`src/rtl/dfs_freq_actuator_if.sv`:
```
// rtl/dfs_freq_actuator_if.sv - controller, clock-generator and status signals of the DFS actuator
interface dfs_freq_actuator_if #(
  parameter int DATA_WIDTH = 13
);
  logic                  req_en_i;
  logic [DATA_WIDTH-1:0] req_data_i;
  logic                  ack_o;
  logic                  cg_wr_o;
  logic [DATA_WIDTH-1:0] cg_freq_o;
  logic                  cg_locked_i;
  logic [DATA_WIDTH-1:0] cur_freq_o;
  logic                  busy_o;
  logic                  err_o;
  logic [15:0]           stat_changes_o;
  logic [15:0]           stat_timeouts_o;

  modport slave (
    input  req_en_i, req_data_i, cg_locked_i,
    output ack_o, cg_wr_o, cg_freq_o, cur_freq_o, busy_o, err_o,
           stat_changes_o, stat_timeouts_o
  );

  modport master (
    output req_en_i, req_data_i, cg_locked_i,
    input  ack_o, cg_wr_o, cg_freq_o, cur_freq_o, busy_o, err_o,
           stat_changes_o, stat_timeouts_o
  );
endinterface

```
`src/rtl/dfs_freq_actuator.sv`:
```
// rtl/dfs_freq_actuator.sv - clamps frequency requests, programs the clock generator, waits for relock
// Optional statistics counters are built only when DFS_ACTUATOR_STATS_EN is defined.
module dfs_freq_actuator #(
  parameter int DATA_WIDTH   = 13,
  parameter int FREQ_MIN     = 280,
  parameter int FREQ_MAX     = 480,
  parameter int RESET_FREQ   = 440,
  parameter int LOCK_TIMEOUT = 1024
) (
  input  logic                 clk,
  input  logic                 rst_n,
  dfs_freq_actuator_if.slave   bus
);
  localparam int TW = $clog2(LOCK_TIMEOUT + 1);
  localparam logic [DATA_WIDTH-1:0] L_MIN   = DATA_WIDTH'(FREQ_MIN);
  localparam logic [DATA_WIDTH-1:0] L_MAX   = DATA_WIDTH'(FREQ_MAX);
  localparam logic [DATA_WIDTH-1:0] L_RESET = DATA_WIDTH'(RESET_FREQ);

  typedef enum logic [2:0] {
    S_IDLE, S_CHECK, S_PROGRAM, S_WAIT_UNLOCK, S_WAIT_LOCK, S_ACK
  } state_t;

  state_t                r_state;
  state_t                w_next;
  logic [DATA_WIDTH-1:0] r_target;
  logic [DATA_WIDTH-1:0] r_cur_freq;
  logic [DATA_WIDTH-1:0] r_cg_freq;
  logic                  r_pend_valid;
  logic [DATA_WIDTH-1:0] r_pend_data;
  logic [TW-1:0]         r_tcnt;
  logic                  r_err;
  logic [DATA_WIDTH-1:0] w_clamped;
  logic                  w_tmo;
  logic                  w_inc_change;
  logic                  w_inc_tmo;

  assign w_clamped = (r_target < L_MIN) ? L_MIN :
                     (r_target > L_MAX) ? L_MAX : r_target;
  assign w_tmo     = (r_tcnt == TW'(LOCK_TIMEOUT - 1));

  always_ff @(posedge clk or negedge rst_n) begin
    if (!rst_n) r_state <= S_IDLE;
    else        r_state <= w_next;
  end

  always_comb begin
    w_next       = r_state;
    w_inc_change = 1'b0;
    w_inc_tmo    = 1'b0;
    case (r_state)
      S_IDLE:    if (bus.req_en_i) w_next = S_CHECK;
      S_CHECK:   w_next = (w_clamped == r_cur_freq) ? S_ACK : S_PROGRAM;
      S_PROGRAM: w_next = S_WAIT_UNLOCK;
      S_WAIT_UNLOCK: begin
        if (w_tmo) begin
          w_next    = S_ACK;
          w_inc_tmo = 1'b1;
        end else if (!bus.cg_locked_i || r_tcnt == TW'(7)) begin
          w_next = S_WAIT_LOCK;
        end
      end
      S_WAIT_LOCK: begin
        if (bus.cg_locked_i) begin
          w_next       = S_ACK;
          w_inc_change = 1'b1;
        end else if (w_tmo) begin
          w_next    = S_ACK;
          w_inc_tmo = 1'b1;
        end
      end
      S_ACK:   w_next = (r_pend_valid || bus.req_en_i) ? S_CHECK : S_IDLE;
      default: w_next = S_IDLE;
    endcase
  end

  // A strobe coinciding with ack is consumed directly, so it wins over an older pending word.
  always_ff @(posedge clk or negedge rst_n) begin
    if (!rst_n) begin
      r_target     <= L_RESET;
      r_cur_freq   <= L_RESET;
      r_cg_freq    <= L_RESET;
      r_pend_valid <= 1'b0;
      r_pend_data  <= '0;
      r_tcnt       <= '0;
      r_err        <= 1'b0;
    end else begin
      if (r_state inside {S_WAIT_UNLOCK, S_WAIT_LOCK}) r_tcnt <= r_tcnt + TW'(1);
      else                                             r_tcnt <= '0;
      case (r_state)
        S_IDLE: if (bus.req_en_i) r_target <= bus.req_data_i;
        S_CHECK: begin
          r_target <= w_clamped;
          if (w_next == S_PROGRAM) r_cg_freq <= w_clamped;
        end
        S_ACK: begin
          if (bus.req_en_i)      r_target <= bus.req_data_i;
          else if (r_pend_valid) r_target <= r_pend_data;
        end
        default: ;
      endcase
      if (r_state == S_ACK) begin
        r_pend_valid <= 1'b0;
      end else if (r_state != S_IDLE && bus.req_en_i) begin
        r_pend_valid <= 1'b1;
        r_pend_data  <= bus.req_data_i;
      end
      if (w_inc_change) r_cur_freq <= r_target;
      if (w_inc_tmo)    r_err      <= 1'b1;
    end
  end

`ifdef DFS_ACTUATOR_STATS_EN
  logic [15:0] r_stat_changes;
  logic [15:0] r_stat_timeouts;

  always_ff @(posedge clk or negedge rst_n) begin
    if (!rst_n) begin
      r_stat_changes  <= '0;
      r_stat_timeouts <= '0;
    end else begin
      if (w_inc_change && r_stat_changes != 16'hFFFF)  r_stat_changes  <= r_stat_changes + 16'd1;
      if (w_inc_tmo && r_stat_timeouts != 16'hFFFF)    r_stat_timeouts <= r_stat_timeouts + 16'd1;
    end
  end

  assign bus.stat_changes_o  = r_stat_changes;
  assign bus.stat_timeouts_o = r_stat_timeouts;
`else
  assign bus.stat_changes_o  = 16'd0;
  assign bus.stat_timeouts_o = 16'd0;
`endif

  assign bus.ack_o      = (r_state == S_ACK);
  assign bus.cg_wr_o    = (r_state == S_PROGRAM);
  assign bus.busy_o     = (r_state != S_IDLE);
  assign bus.cg_freq_o  = r_cg_freq;
  assign bus.cur_freq_o = r_cur_freq;
  assign bus.err_o      = r_err;
endmodule

```
`src/flat_wrapper.sv`:
```
// flat-port wrapper written by rule: the top's interface ports become plain ports
module dfs_freq_actuator_flat 
#(
  parameter int DATA_WIDTH   = 13,
  parameter int FREQ_MIN     = 280,
  parameter int FREQ_MAX     = 480,
  parameter int RESET_FREQ   = 440,
  parameter int LOCK_TIMEOUT = 1024
)
  (clk, rst_n, bus_req_en_i, bus_req_data_i, bus_cg_locked_i, bus_ack_o, bus_cg_wr_o, bus_cg_freq_o, bus_cur_freq_o, bus_busy_o, bus_err_o, bus_stat_changes_o, bus_stat_timeouts_o);
  dfs_freq_actuator_if #(.DATA_WIDTH(DATA_WIDTH)) bus_i ();
  input  logic clk;
  input  logic rst_n;
  input wire logic [$bits(bus_i.req_en_i)-1:0] bus_req_en_i;
  input wire logic [$bits(bus_i.req_data_i)-1:0] bus_req_data_i;
  input wire logic [$bits(bus_i.cg_locked_i)-1:0] bus_cg_locked_i;
  output wire logic [$bits(bus_i.ack_o)-1:0] bus_ack_o;
  output wire logic [$bits(bus_i.cg_wr_o)-1:0] bus_cg_wr_o;
  output wire logic [$bits(bus_i.cg_freq_o)-1:0] bus_cg_freq_o;
  output wire logic [$bits(bus_i.cur_freq_o)-1:0] bus_cur_freq_o;
  output wire logic [$bits(bus_i.busy_o)-1:0] bus_busy_o;
  output wire logic [$bits(bus_i.err_o)-1:0] bus_err_o;
  output wire logic [$bits(bus_i.stat_changes_o)-1:0] bus_stat_changes_o;
  output wire logic [$bits(bus_i.stat_timeouts_o)-1:0] bus_stat_timeouts_o;
  assign bus_i.req_en_i = bus_req_en_i;
  assign bus_i.req_data_i = bus_req_data_i;
  assign bus_i.cg_locked_i = bus_cg_locked_i;
  assign bus_ack_o = bus_i.ack_o;
  assign bus_cg_wr_o = bus_i.cg_wr_o;
  assign bus_cg_freq_o = bus_i.cg_freq_o;
  assign bus_cur_freq_o = bus_i.cur_freq_o;
  assign bus_busy_o = bus_i.busy_o;
  assign bus_err_o = bus_i.err_o;
  assign bus_stat_changes_o = bus_i.stat_changes_o;
  assign bus_stat_timeouts_o = bus_i.stat_timeouts_o;
  dfs_freq_actuator #(.DATA_WIDTH(DATA_WIDTH), .FREQ_MIN(FREQ_MIN), .FREQ_MAX(FREQ_MAX), .RESET_FREQ(RESET_FREQ), .LOCK_TIMEOUT(LOCK_TIMEOUT)) u_core (.clk(clk), .rst_n(rst_n), .bus(bus_i));
endmodule
```
`config.mk`:
```
export PLATFORM = asap7
export DESIGN_NAME = dfs_freq_actuator_flat
export DESIGN_NICKNAME = d
export VERILOG_FILES = /design/src/rtl/dfs_freq_actuator_if.sv /design/src/rtl/dfs_freq_actuator.sv /design/src/flat_wrapper.sv
export SDC_FILE = /design/constraint.sdc
export NUM_CORES = 1
export LEC_CHECK = 0
export ABC_AREA = 1
export BUFFER_PORTS_ARGS = -buffer_cell BUFx2_ASAP7_75t_R
export CORE_MARGIN = 1
export CORE_UTILIZATION = 30
export CORNER = BC
export DETAILED_ROUTE_END_ITERATION = 12
export SLEW_MARGIN = 20
export SYNTH_ARGS = -nofsm -noshare
export SYNTH_HDL_FRONTEND = slang
export SYNTH_SLANG_ARGS = --single-unit
```
`constraint.sdc`:
```
# times in ps, capacitances in fF
create_clock -name clk -period 260 [get_ports clk]
set_input_delay 13 -clock clk [delete_from_list [all_inputs] [get_ports clk]]
set_output_delay 13 -clock clk [all_outputs]
set_load 0.5 [all_outputs]
```
Word-level counts from Yosys, hierarchy flattened
Index checks and enable logic that the tools add are counted.
{ "word_totals": {"register_bits": 68, "inputBits": 17, "out_inout_bits": 62, "wordCells": 57} }
{ "classes": {"add_sub_neg": 1, "magnitude_cmp": 2, "eq_ne": 11, "muxes": 22, "bitwise_logic": 1, "reduce_logical": 12} }
{ "op_table": {"columns": ["cell", "count"], "rows": [
  ["$mux 13", 5],
  ["$pmux 13 s3", 1],
  ["$mux 3", 6],
  ["$pmux 3 s6", 1],
  ["$eq 13x13->1", 1],
  ["$gt 13x9->1 const B", 1],
  ["$lt 13x9->1 const B", 1],
  ["$add 11x1->11 const B", 1],
  ["$eq 11x10->1 const B", 1],
  ["$eq 11x3->1 const B", 1],
  ["$mux 11", 1],
  ["$eq 3x2->1 const B", 3],
  ["$mux 1", 7],
  ["$eq 3x3->1 const B", 2],
  ["$reduce_bool 3->1", 2],
  ["$reduce_and 2->1", 2],
  ["$reduce_bool 2->1", 2],
  ["$eq 3x1->1 const B", 1],
  ["$logic_not 3->1", 1],
  ["$ne 3x2->1 const B", 1],
  ["$reduce_and 3->1", 1],
  ["$logic_or 1x1->1", 2],
  ["$ne 2x2->1 const B", 1],
  ["$pmux 1 s2", 1],
  ["3 further kinds", 3]
]} }

Longest topological paths before layout
Gate-level depths: netlist of the first run.
{ "depth": {"depth_word": 8, "mapped_depth": 13, "depth_no_buf": 12} }

Worst setup path before layout of the first run
Ideal clock, no wire load.
{ "synth_path": {"path_kind": "register to register", "startpoint": "reg u_core.r_target[7]", "endpoint": "reg u_core.r_cg_freq[0], in the netlist u_core.bus.cg_freq_o[0]", "setup_time_ps": 15.1, "t_arrival_ps": 231.1, "required_time_ps": 244.9, "slack_ps": 13.8, "stages_incl_launch_ff": 11, "n_path_buf": 0, "period_less_slack_ps": 246.2, "path_cell_list": "DFFASRHQNx1 > NOR2x1 > NAND2x1 > OAI21x1 > OAI21x1 > NOR2x1 > OAI21x1 > NOR2x1 > AOI21x1 > NAND2x1 > NAND2x1"} }
{ "synth_via": {"elab_chain_len": 8, "word_cells_on_any_way": 9, "cone_classes": "2 x order compare; 2 x eq/ne; 4 x mux; 1 x reduce/logical"} }
{ "synth_rtl": {"columns": ["item", "line", "text"], "rows": [
  ["start: declaration", "dfs_freq_actuator.sv:25", "logic [DATA_WIDTH-1:0] r_target;"],
  ["start signal: assignment", "dfs_freq_actuator.sv:90", "S_IDLE: if (bus.req_en_i) r_target <= bus.req_data_i;"],
  ["start signal: assignment", "dfs_freq_actuator.sv:92", "r_target <= w_clamped;"],
  ["start signal: assignment", "dfs_freq_actuator.sv:96", "if (bus.req_en_i) r_target <= bus.req_data_i;"],
  ["$gt 13x9->1", "dfs_freq_actuator.sv:38", "(r_target > L_MAX) ? L_MAX : r_target;"],
  ["$mux 13", "dfs_freq_actuator.sv:38", null],
  ["$mux 13 *", "dfs_freq_actuator.sv:37", "assign w_clamped = (r_target < L_MIN) ? L_MIN :"],
  ["$eq 13x13->1", "dfs_freq_actuator.sv:52", "S_CHECK: w_next = (w_clamped == r_cur_freq) ? S_ACK : S_PROGRAM;"],
  ["$mux 3", "dfs_freq_actuator.sv:52", null],
  ["$pmux 3 s6", "dfs_freq_actuator.sv:50", "case (r_state)"],
  ["$eq 3x2->1", "dfs_freq_actuator.sv:93", "if (w_next == S_PROGRAM) r_cg_freq <= w_clamped;"],
  ["$reduce_and 2->1 (no line)", null, null],
  ["end signal: assignment", "dfs_freq_actuator.sv:93", null],
  ["end: declaration", "dfs_freq_actuator.sv:27", "logic [DATA_WIDTH-1:0] r_cg_freq;"]
]} }
Mark *: on every way between the ends. The rest lies on a longest branch, timed or not.
A chain may end at the register's enable or synchronous reset.

Final worst setup path of the first run
{ "layout_path": {"startpoint": "reg u_core.r_target[10]", "endpoint": "reg u_core.r_cg_freq[4], in the netlist u_core.bus.cg_freq_o[4]"} }
The elaborated chain is that of the path after synthesis.

==> flow_summary.yaml, run 1 <==
status:
  outcome: "completed"
pwr:
  p_leak_nw: 33.5
  power.share.switching: 0.445
  powerDensity_nw_per_um2: 31700
  peakVddDrop_v: 0.00599
  p_int_mw: 1.27
  p_clk_frac: 0.157
  p_comb_frac: 0.565
  seq_power_share: 0.278
  switchingPower_mw: 1.02
  total_power_mw: 2.30
worst_setup_path:
  r2r_slack_ps: 11
  arrival_ps: 282
  slowest_delay_ps: 50
  endpoint_kind: "flip-flop"
  setup.worst_path.start_class: "flip-flop"
  path_max_fanout: 8
  timing.rr.start: "u_core.r_target[10]"
  r2r_end: "u_core.bus.cg_freq_o[4]"
  worst_r2r_path_depth: 13
  cp_slowest_cell: "DFFASRHQNx1"
  worstPathRequired_ps: 293
  path_class: "flip-flop to flip-flop"
  cp_common_cell: "NAND2x1"
  worstPathCellList: "NAND2x2, NOR2x2, NAND2x2, BUFx6f, OAI21x1, NOR2x1, AOI21x1, NAND2x1, NOR2x1, AOI21x1, BUFx6f, NAND2x1, NAND2x1"
clock_tree:
  cts.htree.levels: 3
  clk_pin_slew_ps: 16
  clockBufferDepth: 2
  cts_tree: "done"
  root_buffer: "BUFx4"
  clkLatencyLatePin_ps: 46
  numCtsBuffers: 9
  cts.sinks: 63
  ctsResizeCount: 0
global_route:
  grt_pass1_wl_mm: 1.91
  gr-total-overflow: 0
  grtUsageTotal: 0.0571
  grt_pass1_vias: 3896
  grt_max_degree: 34
die:
  num_rows: 51
  start_util: 0.307
  coreArea_um2: 193
  die_y_um: 16.0
  dieArea_um2: 257
  io-pin-count: 79
  die_w_um: 16.0
finish:
  drive_gt1_frac: 0.228
  fin_cells: 733
  fin_util: 0.376
  synthToLayoutAreaGrowth_pct: 22.5
  diodes: 0
  final_design_area_no_fill_um2: 72.5
  fin_nets: 643
synthesis:
  yosysSeqAreaShare: 0.404
  synth_cell_type_count: 33
  synth_area_per_cell_um2: 0.126
  ys_ff_latch: 63
  ys_warn_count: 1
  synth_area_um2: 59.2
  syn_inst: 468
placed_design:
  dp_cells: 684
  port_buffers: 41
  routabilityCongestion: 0.521
  dpl.hpwl_um: 926
  post-place-ws_ps: 5.64
  place_area_um2: 67.6
sta:
  fmax_ghz: 4.02
  slew_headroom: 0.574
  hold_slack_ps: 1.71
  rsz0062_at_grt: "false"
  fin_skew_ps: 2.54
  setup_violations: 0
  period_needed_ps: 249
  finalMaxSlewViolations: 0
  setup_ws_ps: 10.9
  worst_pin_slew_ps: 136
  hold_viol_final: 0
  finalCritPeriodShare: 0.958
  tns_ps: 0
route:
  ant_nets: 0
  wl_mm: 1.17
  routed_via_density: 5.70
  wl_per_cell_um: 1.60
  drc_errors: 0
  drtIter0Drc: 74
  drt_pass1_iterations: 3
  via_count: 4176
flow_run:
  maxCapViolations: 0
min_path:
  min_path_type: "input pin to asynchronous set/reset pin"
## registers in the layout, summed over array words and instances (netlist names)
name / count
u_core.bus.cg_freq_o: 8
u_core.r_pend_valid: 1
u_core.r_state: 3
u_core.bus.err_o: 1
u_core.r_pend_data: 13
u_core.r_tcnt: 11
u_core.r_target: 13
u_core.bus.cur_freq_o: 13
## per-layer routing
metal | vias to the layer above | part of all wire | wire (um) | global-route usage
M7 | - | 0 | 0 | 0
M6 | 0 | 0 | 0 | 0
M5 | 0 | 0.033 | 39 | 0.0182
M4 | 52 | 0.078 | 91 | 0.0206
M3 | 189 | 0.47 | 552 | 0.108
M2 | 2277 | 0.42 | 487 | 0.133
M1 | 1658 | - | - | -
## layout make-up
| type | instances | area [um2] |
|---|---|---|
| Tap cell | 102 | 2.97 |
| Tie cell | 100 | 4.37 |
| Multi-Input combinational cell | 274 | 27.6 |
| Sequential cell | 63 | 23.9 |
| Timing Repair Buffer | 100 | 7.84 |
| Inverter | 78 | 3.51 |
| Clock buffer | 16 | 2.32 |
| Fill cell | 967 | 120 |
## power groups by stage
stage	combinational (mW)	clock, mW	sequential, mW
after floorplan	1.05	0	0.640
after global placement	1.26	0	0.646
after detailed placement	1.26	0	0.648
after CTS	1.28	0.366	0.639
after global routing	1.37	0.379	0.646
final	1.30	0.360	0.638
## kinds of logic after synthesis
kind of cell           count (synthesis)  synth area share
other                                  2           0.00148
XOR/XNOR                               3           0.00813
flip-flops                            63             0.404
buffers and inverters                129             0.129
AND/OR/NAND/NOR                      171             0.269
AO/OA/AOI/OAI                        100             0.189
## Yosys cell counts, drive strengths merged
| cell type | number | area, um2 |
|---|---|---|
| INV | 78 | 3.51 |
| NAND2 | 68 | 6.30 |
| NOR2 | 64 | 5.77 |
| DFFASRHQN | 63 | 23.9 |
| BUF | 51 | 4.11 |
| AO21 | 43 | 3.76 |
| AND3 | 20 | 1.75 |
| OAI21 | 19 | 2.22 |
| AOI21 | 17 | 1.98 |
| AND2 | 8 | 0.700 |
| AOI221 | 7 | 1.43 |
| AOI22 | 6 | 0.875 |
| AO32 | 5 | 0.583 |
| NAND3 | 3 | 0.481 |
| XOR2 | 3 | 0.481 |
| AND4 | 2 | 0.204 |
| NOR3 | 2 | 0.321 |
| OA21 | 2 | 0.204 |
| AND5 | 1 | 0.117 |
| AO22 | 1 | 0.131 |
| OR2 | 1 | 0.0875 |
| OR3 | 1 | 0.0875 |
| OR4 | 1 | 0.102 |
| TIEHI | 1 | 0.0437 |
| TIELO | 1 | 0.0437 |
## worst max-delay path by stage
stage                             start                      end
floorplan            u_core.r_target[7]  u_core.bus.cg_freq_o[0]
finish              u_core.r_target[10]  u_core.bus.cg_freq_o[4]
global route         u_core.r_target[8]  u_core.bus.cg_freq_o[4]
CTS                  u_core.r_target[8]  u_core.bus.cg_freq_o[4]
detailed placement   u_core.r_target[8]  u_core.bus.cg_freq_o[2]
global placement     u_core.r_target[8]  u_core.bus.cg_freq_o[1]
## timing repair
| item | in CTS | in global routing |
|---|---|---|
| hold buffers | 29 | 0 |
| setup endpoints to repair | 0 | 9 |
| hold endpoints to repair | 43 | 0 |
| setup buffers | 0 | 4 |
## worst max-delay path, delay by kind of cell, from the launching register on
family | cells | cell delay, ps
AO/OA/AOI/OAI | 3 | 32
buffers and inverters | 2 | 36
flip-flops | 1 | 50
AND/OR/NAND/NOR | 8 | 114
## layout by cell type, fill, tap and decap left out, types with 3 or more instances in the layout
cell type    count
BUFx8            4
INVx1           73
AOI21x1         17
AOI221x1         7
DFFASRHQNx1     63
NAND2x2          6
AO21x1          43
NAND3x1          3
AOI22x1          6
BUFx4            9
AND3x1          20
TIELOx1         36
XOR2x2           3
TIEHIx1         64
BUFx2           70
NAND2x1         62
OAI21x1         19
NOR2x1          61
BUFx3           28
NOR2x2           3
AO32x1           5
INVx2            4
BUFx12           3
AND2x2           8
No activity file was read; power rests on OpenSTA's default activity.
==> run 2: changes to the inputs <==
--- a/config.mk
+++ b/config.mk
@@ -11,6 +11,7 @@
 export CORE_UTILIZATION = 30
 export CORNER = BC
 export DETAILED_ROUTE_END_ITERATION = 12
+export SETUP_SLACK_MARGIN = 30.0
 export SLEW_MARGIN = 20
 export SYNTH_ARGS = -nofsm -noshare
 export SYNTH_HDL_FRONTEND = slang
==> run 2 against run 1 <==
  * Routed wire length rose by 6.5%
  * Global-route usage rose by 0.35 points
  * Sequential power about the same
  * Count of clock-buffer cells in the layout fell by 6
  * Die area is the same
  * Combinational power is 12% higher
  * Fmax is 1.5% higher
  * Cell area increased by 3.4%
  * First-iteration DRC count fell by 11%
  * Utilization rose by 1.3 points
  * Total power is 2.8% higher
  * Worst setup slack improved by 3.7 ps
  * Critical path type unchanged
  * Largest cell class unchanged
  * Highest routed layer unchanged
==> flow_summary.yaml, run 2 (same netlist as run 1, synthesis figures left out) <==
status:
  outcome: "completed"
pwr:
  p_leak_nw: 35.5
  p_clk_frac: 0.111
  powerDensity_nw_per_um2: 31500
  peakVddDrop_v: 0.00646
  switchingPower_mw: 1.08
  power.share.switching: 0.458
  p_comb_frac: 0.620
  total_power_mw: 2.36
  seq_power_share: 0.269
  p_int_mw: 1.28
finish:
  drive_gt1_frac: 0.274
  fin_nets: 671
  mostFrequentLayoutCells: "77 x BUFx2, 70 x INVx1, 64 x TIEHIx1"
  final_design_area_no_fill_um2: 74.9
  synthToLayoutAreaGrowth_pct: 26.6
  final_common_cell: "BUFx2"
  diodes: 0
sta:
  worst_pin_slew_ps: 79.3
  hold_viol_final: 0
  tns_ps: 0
  setup_violations: 0
  fin_skew_ps: 2.89
  fmax_ghz: 4.08
  finalCritPeriodShare: 0.944
  period_needed_ps: 245
  slew_headroom: 0.752
  hold_slack_ps: 2.53
  rsz0062_at_grt: "true"
  finalMaxSlewViolations: 0
  setup_ws_ps: 14.6
global_route:
  grt_pass1_wl_mm: 2.03
  grt_pass1_vias: 4165
  grtUsageTotal: 0.0607
  gr-total-overflow: 0
  grt_max_degree: 27
die:
  io-pin-count: 79
  num_rows: 51
  die_w_um: 16.0
  coreArea_um2: 193
  dieArea_um2: 257
  die_y_um: 16.0
  start_util: 0.307
min_path:
  hold_start: "bus_req_data_i[0]"
  hold_end: "u_core.r_pend_data[0]"
  hold_path_depth: 4
  min_path_type: "input pin to flip-flop"
route:
  drc_errors: 0
  drt_pass1_iterations: 3
  wl_m3_um: 616
  drtIter0Drc: 66
  via_count: 4367
  ant_nets: 0
  m2_length_um: 486
  wl_mm: 1.25
  wl_m4_um: 92
  routed_via_density: 5.75
  wl_per_cell_um: 1.64
clock_tree:
  root_buffer: "BUFx4"
  cts.sinks: 63
  clk_pin_slew_ps: 17
  cts_tree: "done"
  numCtsBuffers: 9
  cts.htree.levels: 3
  clockBufferDepth: 2
  clkLatencyLatePin_ps: 47
worst_setup_path:
  timing.rr.start: "u_core.r_target[4]"
  path_class: "flip-flop to flip-flop"
  endpoint_kind: "flip-flop"
  arrival_ps: 287
  setup.worst_path.start_class: "flip-flop"
  r2r_slack_ps: 15
  worst_r2r_path_depth: 14
  path_max_fanout: 6
  r2r_end: "u_core.bus.cg_freq_o[3]"
  worstPathRequired_ps: 302
flow_run:
  maxCapViolations: 0
placed_design:
  post-place-ws_ps: 3.74
  port_buffers: 41
  place_area_um2: 67.5
  routabilityCongestion: 0.541
  dpl.hpwl_um: 945
==> run 2: routing by layer <==
layer	vias to the layer above	part of all wire	track usage
M7	-	0	0
M6	0	0	0
M5	0	0.041	0.0207
M4	54	0.074	0.0204
M3	199	0.49	0.120
M2	2402	0.39	0.135
M1	1712	-	-
==> run 2: how the worst max path moves through the flow <==
stage	startpoint	to	slack [ps]
after floorplan	u_core.r_target[7]	u_core.bus.cg_freq_o[0]	14
after global placement	u_core.r_target[4]	u_core.bus.cg_freq_o[7]	4
after detailed placement	u_core.r_target[4]	u_core.bus.cg_freq_o[7]	4
after CTS	u_core.r_target[10]	u_core.bus.cg_freq_o[7]	17
after global routing	u_core.r_target[8]	u_core.bus.cg_freq_o[7]	6
final	u_core.r_target[4]	u_core.bus.cg_freq_o[3]	15
==> run 2: through the flow <==
stage	utilization	cells
after global placement	0.350	682
after detailed placement	0.350	682
after CTS	0.380	746
after floorplan	-	566
after global routing	0.389	760
final	0.389	760
==> run 2: critical path: stages (launching register included) <==
cell and delay (ps):
DFFASRHQNx1 53, BUFx3 21, NAND3x1 12, NOR2x1 11, OAI21x1 19, BUFx6f 20
BUFx3 15, OAI21x1 7, NAND2x1 11, NOR2x1 11, NAND2x1 10, OAI21x1 11
BUFx6f 18, NAND2x1 10, NAND2x1 7
==> run 2: final cells by class <==
cell class / instances / area (um2)
fillers: 968 / 118
clock buffers: 10 / 1.15
flip-flops and latches: 63 / 23.9
repair buffers: 128 / 10.5
clock inverters: 5 / 0.394
well taps: 102 / 2.97
multi-input cells: 274 / 28.1
inverters: 78 / 3.56
tie cells: 100 / 4.37
==> run 2: repair_timing <==
action                                  CTS  global route
pin swaps                                17            15
gates resized for setup                   4             7
setup buffers                            17            10
endpoints found under the setup margin   17            12
hold buffers                             32             4
endpoints found under the hold margin    41             4
==> run 2: power groups by stage <==
| stage | clock, mW | sequential [mW] | combinational (mW) |
|---|---|---|---|
| after detailed placement | 0 | 0.648 | 1.26 |
| after global routing | 0.279 | 0.644 | 1.54 |
| after global placement | 0 | 0.646 | 1.25 |
| after CTS | 0.266 | 0.636 | 1.39 |
| final | 0.262 | 0.635 | 1.46 |
| after floorplan | 0 | 0.640 | 1.06 |
==> run 3: changes to the inputs <==
--- a/config.mk
+++ b/config.mk
@@ -11,6 +11,7 @@
 export CORE_UTILIZATION = 30
 export CORNER = BC
 export DETAILED_ROUTE_END_ITERATION = 12
+export GPL_TIMING_DRIVEN = 0
 export SETUP_SLACK_MARGIN = 30.0
 export SLEW_MARGIN = 20
 export SYNTH_ARGS = -nofsm -noshare
==> constraint.sdc (replaced) <==
# times in ps, capacitances in fF
create_clock -name clk -period 260 [get_ports clk]
set_input_delay 78 -clock clk [delete_from_list [all_inputs] [get_ports clk]]
set_output_delay 78 -clock clk [all_outputs]
set_load 0.5 [all_outputs]
==> run 3 against run 2 <==
  * Critical path type unchanged
  * Hold slack improved by 33 ps
  * Sequential share of layout area shrank 1.0 points
  * Final cell count is 2.2% higher
  * Die area did not move
  * Critical path depth shrank 1
  * Routed wire length rose by 0.16%
  * Non-clock buffer count grew 16
  * Utilization increased by 1.3 points
==> flow_summary.yaml, run 3 (same netlist as run 1, synthesis figures left out) <==
status:
  outcome: "completed"
worst_setup_path:
  cp_common_cell: "NAND2x1"
  setup.worst_path.start_class: "flip-flop"
  slowest_delay_ps: 50
  cp_slowest_cell: "DFFASRHQNx1"
  r2r_slack_ps: 14
  worstPathCellList: "NAND2x2, NOR2x2, NAND2x2, BUFx3, OAI21x1, NOR3x1, NOR2x1, NAND2x1, NOR2x1, AOI21x1, BUFx6f, NAND2x1, NAND2x1"
  timing.rr.start: "u_core.r_target[10]"
  critPathTopFamily: "simple AND/OR/NAND/NOR gates"
  path_max_fanout: 7
  path_class: "flip-flop to flip-flop"
  worst-path-buf-inv: 2
  endpoint_kind: "flip-flop"
  crit_start: "u_core.r_target[10]"
  worstPathRequired_ps: 293
  r2r_end: "u_core.bus.cg_freq_o[1]"
  worst_r2r_path_depth: 13
  arrival_ps: 279
finish:
  fin_nets: 687
  drive_gt1_frac: 0.296
  multiInputGateArea_um2: 28.0
  synthToLayoutAreaGrowth_pct: 30.9
  fillers: 966
  final_common_cell: "BUFx2"
  fin_cells: 777
  final_design_area_no_fill_um2: 77.5
  mostFrequentLayoutCells: "83 x BUFx2, 67 x INVx1, 64 x TIEHIx1"
  diodes: 0
  final-seq-area_um2: 23.9
pwr:
  powerDensity_nw_per_um2: 32200
  peakVddDrop_v: 0.00669
  p_leak_nw: 39.0
sta:
  setup_violations: 0
  fmax_ghz: 4.06
  hold_slack_ps: 35.5
  worst_pin_slew_ps: 66.2
  finalCritPeriodShare: 0.947
  rsz0062_at_grt: "true"
  finalMaxSlewViolations: 0
  hold_viol_final: 0
  setup_ws_ps: 13.7
  slew_headroom: 0.793
  fin_skew_ps: 2.85
  tns_ps: 0
  period_needed_ps: 246
route:
  drt_pass1_iterations: 2
  wl_per_cell_um: 1.61
  wl_mm: 1.25
  drc_errors: 0
  ant_nets: 0
  routed_via_density: 5.59
  drtIter0Drc: 76
  via_count: 4343
global_route:
  grt_pass1_wl_mm: 1.98
  grtUsageTotal: 0.0599
  grt_max_degree: 64
  grt_pass1_vias: 4068
  gr-total-overflow: 0
clock_tree:
  root_buffer: "BUFx4"
  clk_pin_slew_ps: 16
  clockBufferDepth: 2
  numCtsBuffers: 9
  cts_hold_buf: 0
  cts_tree: "done"
  cts.htree.levels: 3
  clkLatencyLatePin_ps: 47
  cts.sinks: 63
placed_design:
  post-place-ws_ps: -9.34
  port_buffers: 41
  dpl.hpwl_um: 921
  place_area_um2: 69.4
  routabilityCongestion: 0.532
  dp_cells: 709
die:
  die_w_um: 16.0
  num_rows: 51
  io-pin-count: 79
  start_util: 0.307
  coreArea_um2: 193
  die_y_um: 16.0
  dieArea_um2: 257
min_path:
  min_path_type: "input pin to asynchronous set/reset pin"
flow_run:
  maxCapViolations: 0
-- run 3: layer usage --
metal  global-route usage  share of wire  routed length, um
M6                      0              0                  0
M7                      0              0                  0
M2                  0.134           0.39                491
M3                  0.119           0.49                611
M5                 0.0223          0.038                 48
M4                 0.0169          0.078                 97
-- run 3: where the power goes --
part	leakage [nW]	switching, mW	internal [mW]
Combinational	30.3	0.850	0.702
Clock	1.66	0.134	0.188
Sequential	7.01	0.104	0.519
Total	39.0	1.09	1.41
-- run 3: how the worst max path moves through the flow --
stage | endpoint | slack (ps) | depth (start not counted)
2_1_floorplan | u_core.bus.cg_freq_o[0] | 14 | 10
3_3_place_gp | u_core.bus.cg_freq_o[5] | -6 | 11
3_5_place_dp | u_core.bus.cg_freq_o[6] | -9 | 10
4_1_cts | u_core.bus.cg_freq_o[0] | 15 | 13
5_1_grt | u_core.bus.cg_freq_o[6] | 3 | 13
6_report | u_core.bus.cg_freq_o[1] | 14 | 13
-- run 3: metrics by stage --
stage / total power [mW] / utilization
floorplan: 1.70 / -
global placement: 1.88 / 0.361
detailed placement: 1.90 / 0.361
CTS: 2.44 / 0.393
global route: 2.60 / 0.402
finish: 2.50 / 0.402
-- run 3: worst register-to-register path, delay by kind of cell (launching register included) --
family / cells / stage delay, ps
buf+inv: 2 / 38
simple gates: 9 / 120
compound gates: 2 / 26
flops: 1 / 50
-- run 3: area by class of cell --
cell class                 instances  share of cell area
buffer                            51              0.0544
clock buffer                      15              0.0250
clock inverter                     1            0.000941
inverter                          78              0.0465
multi-input combinational        274               0.362
sequential                        63               0.308
tap                              102              0.0384
tie                              100              0.0565
timing repair buffer              93               0.108
-- run 3: timing repair --
action,CTS,global route
pin swaps,21,21
setup buffers,40,10
gates resized for setup,14,10
endpoints found under the setup margin,23,23
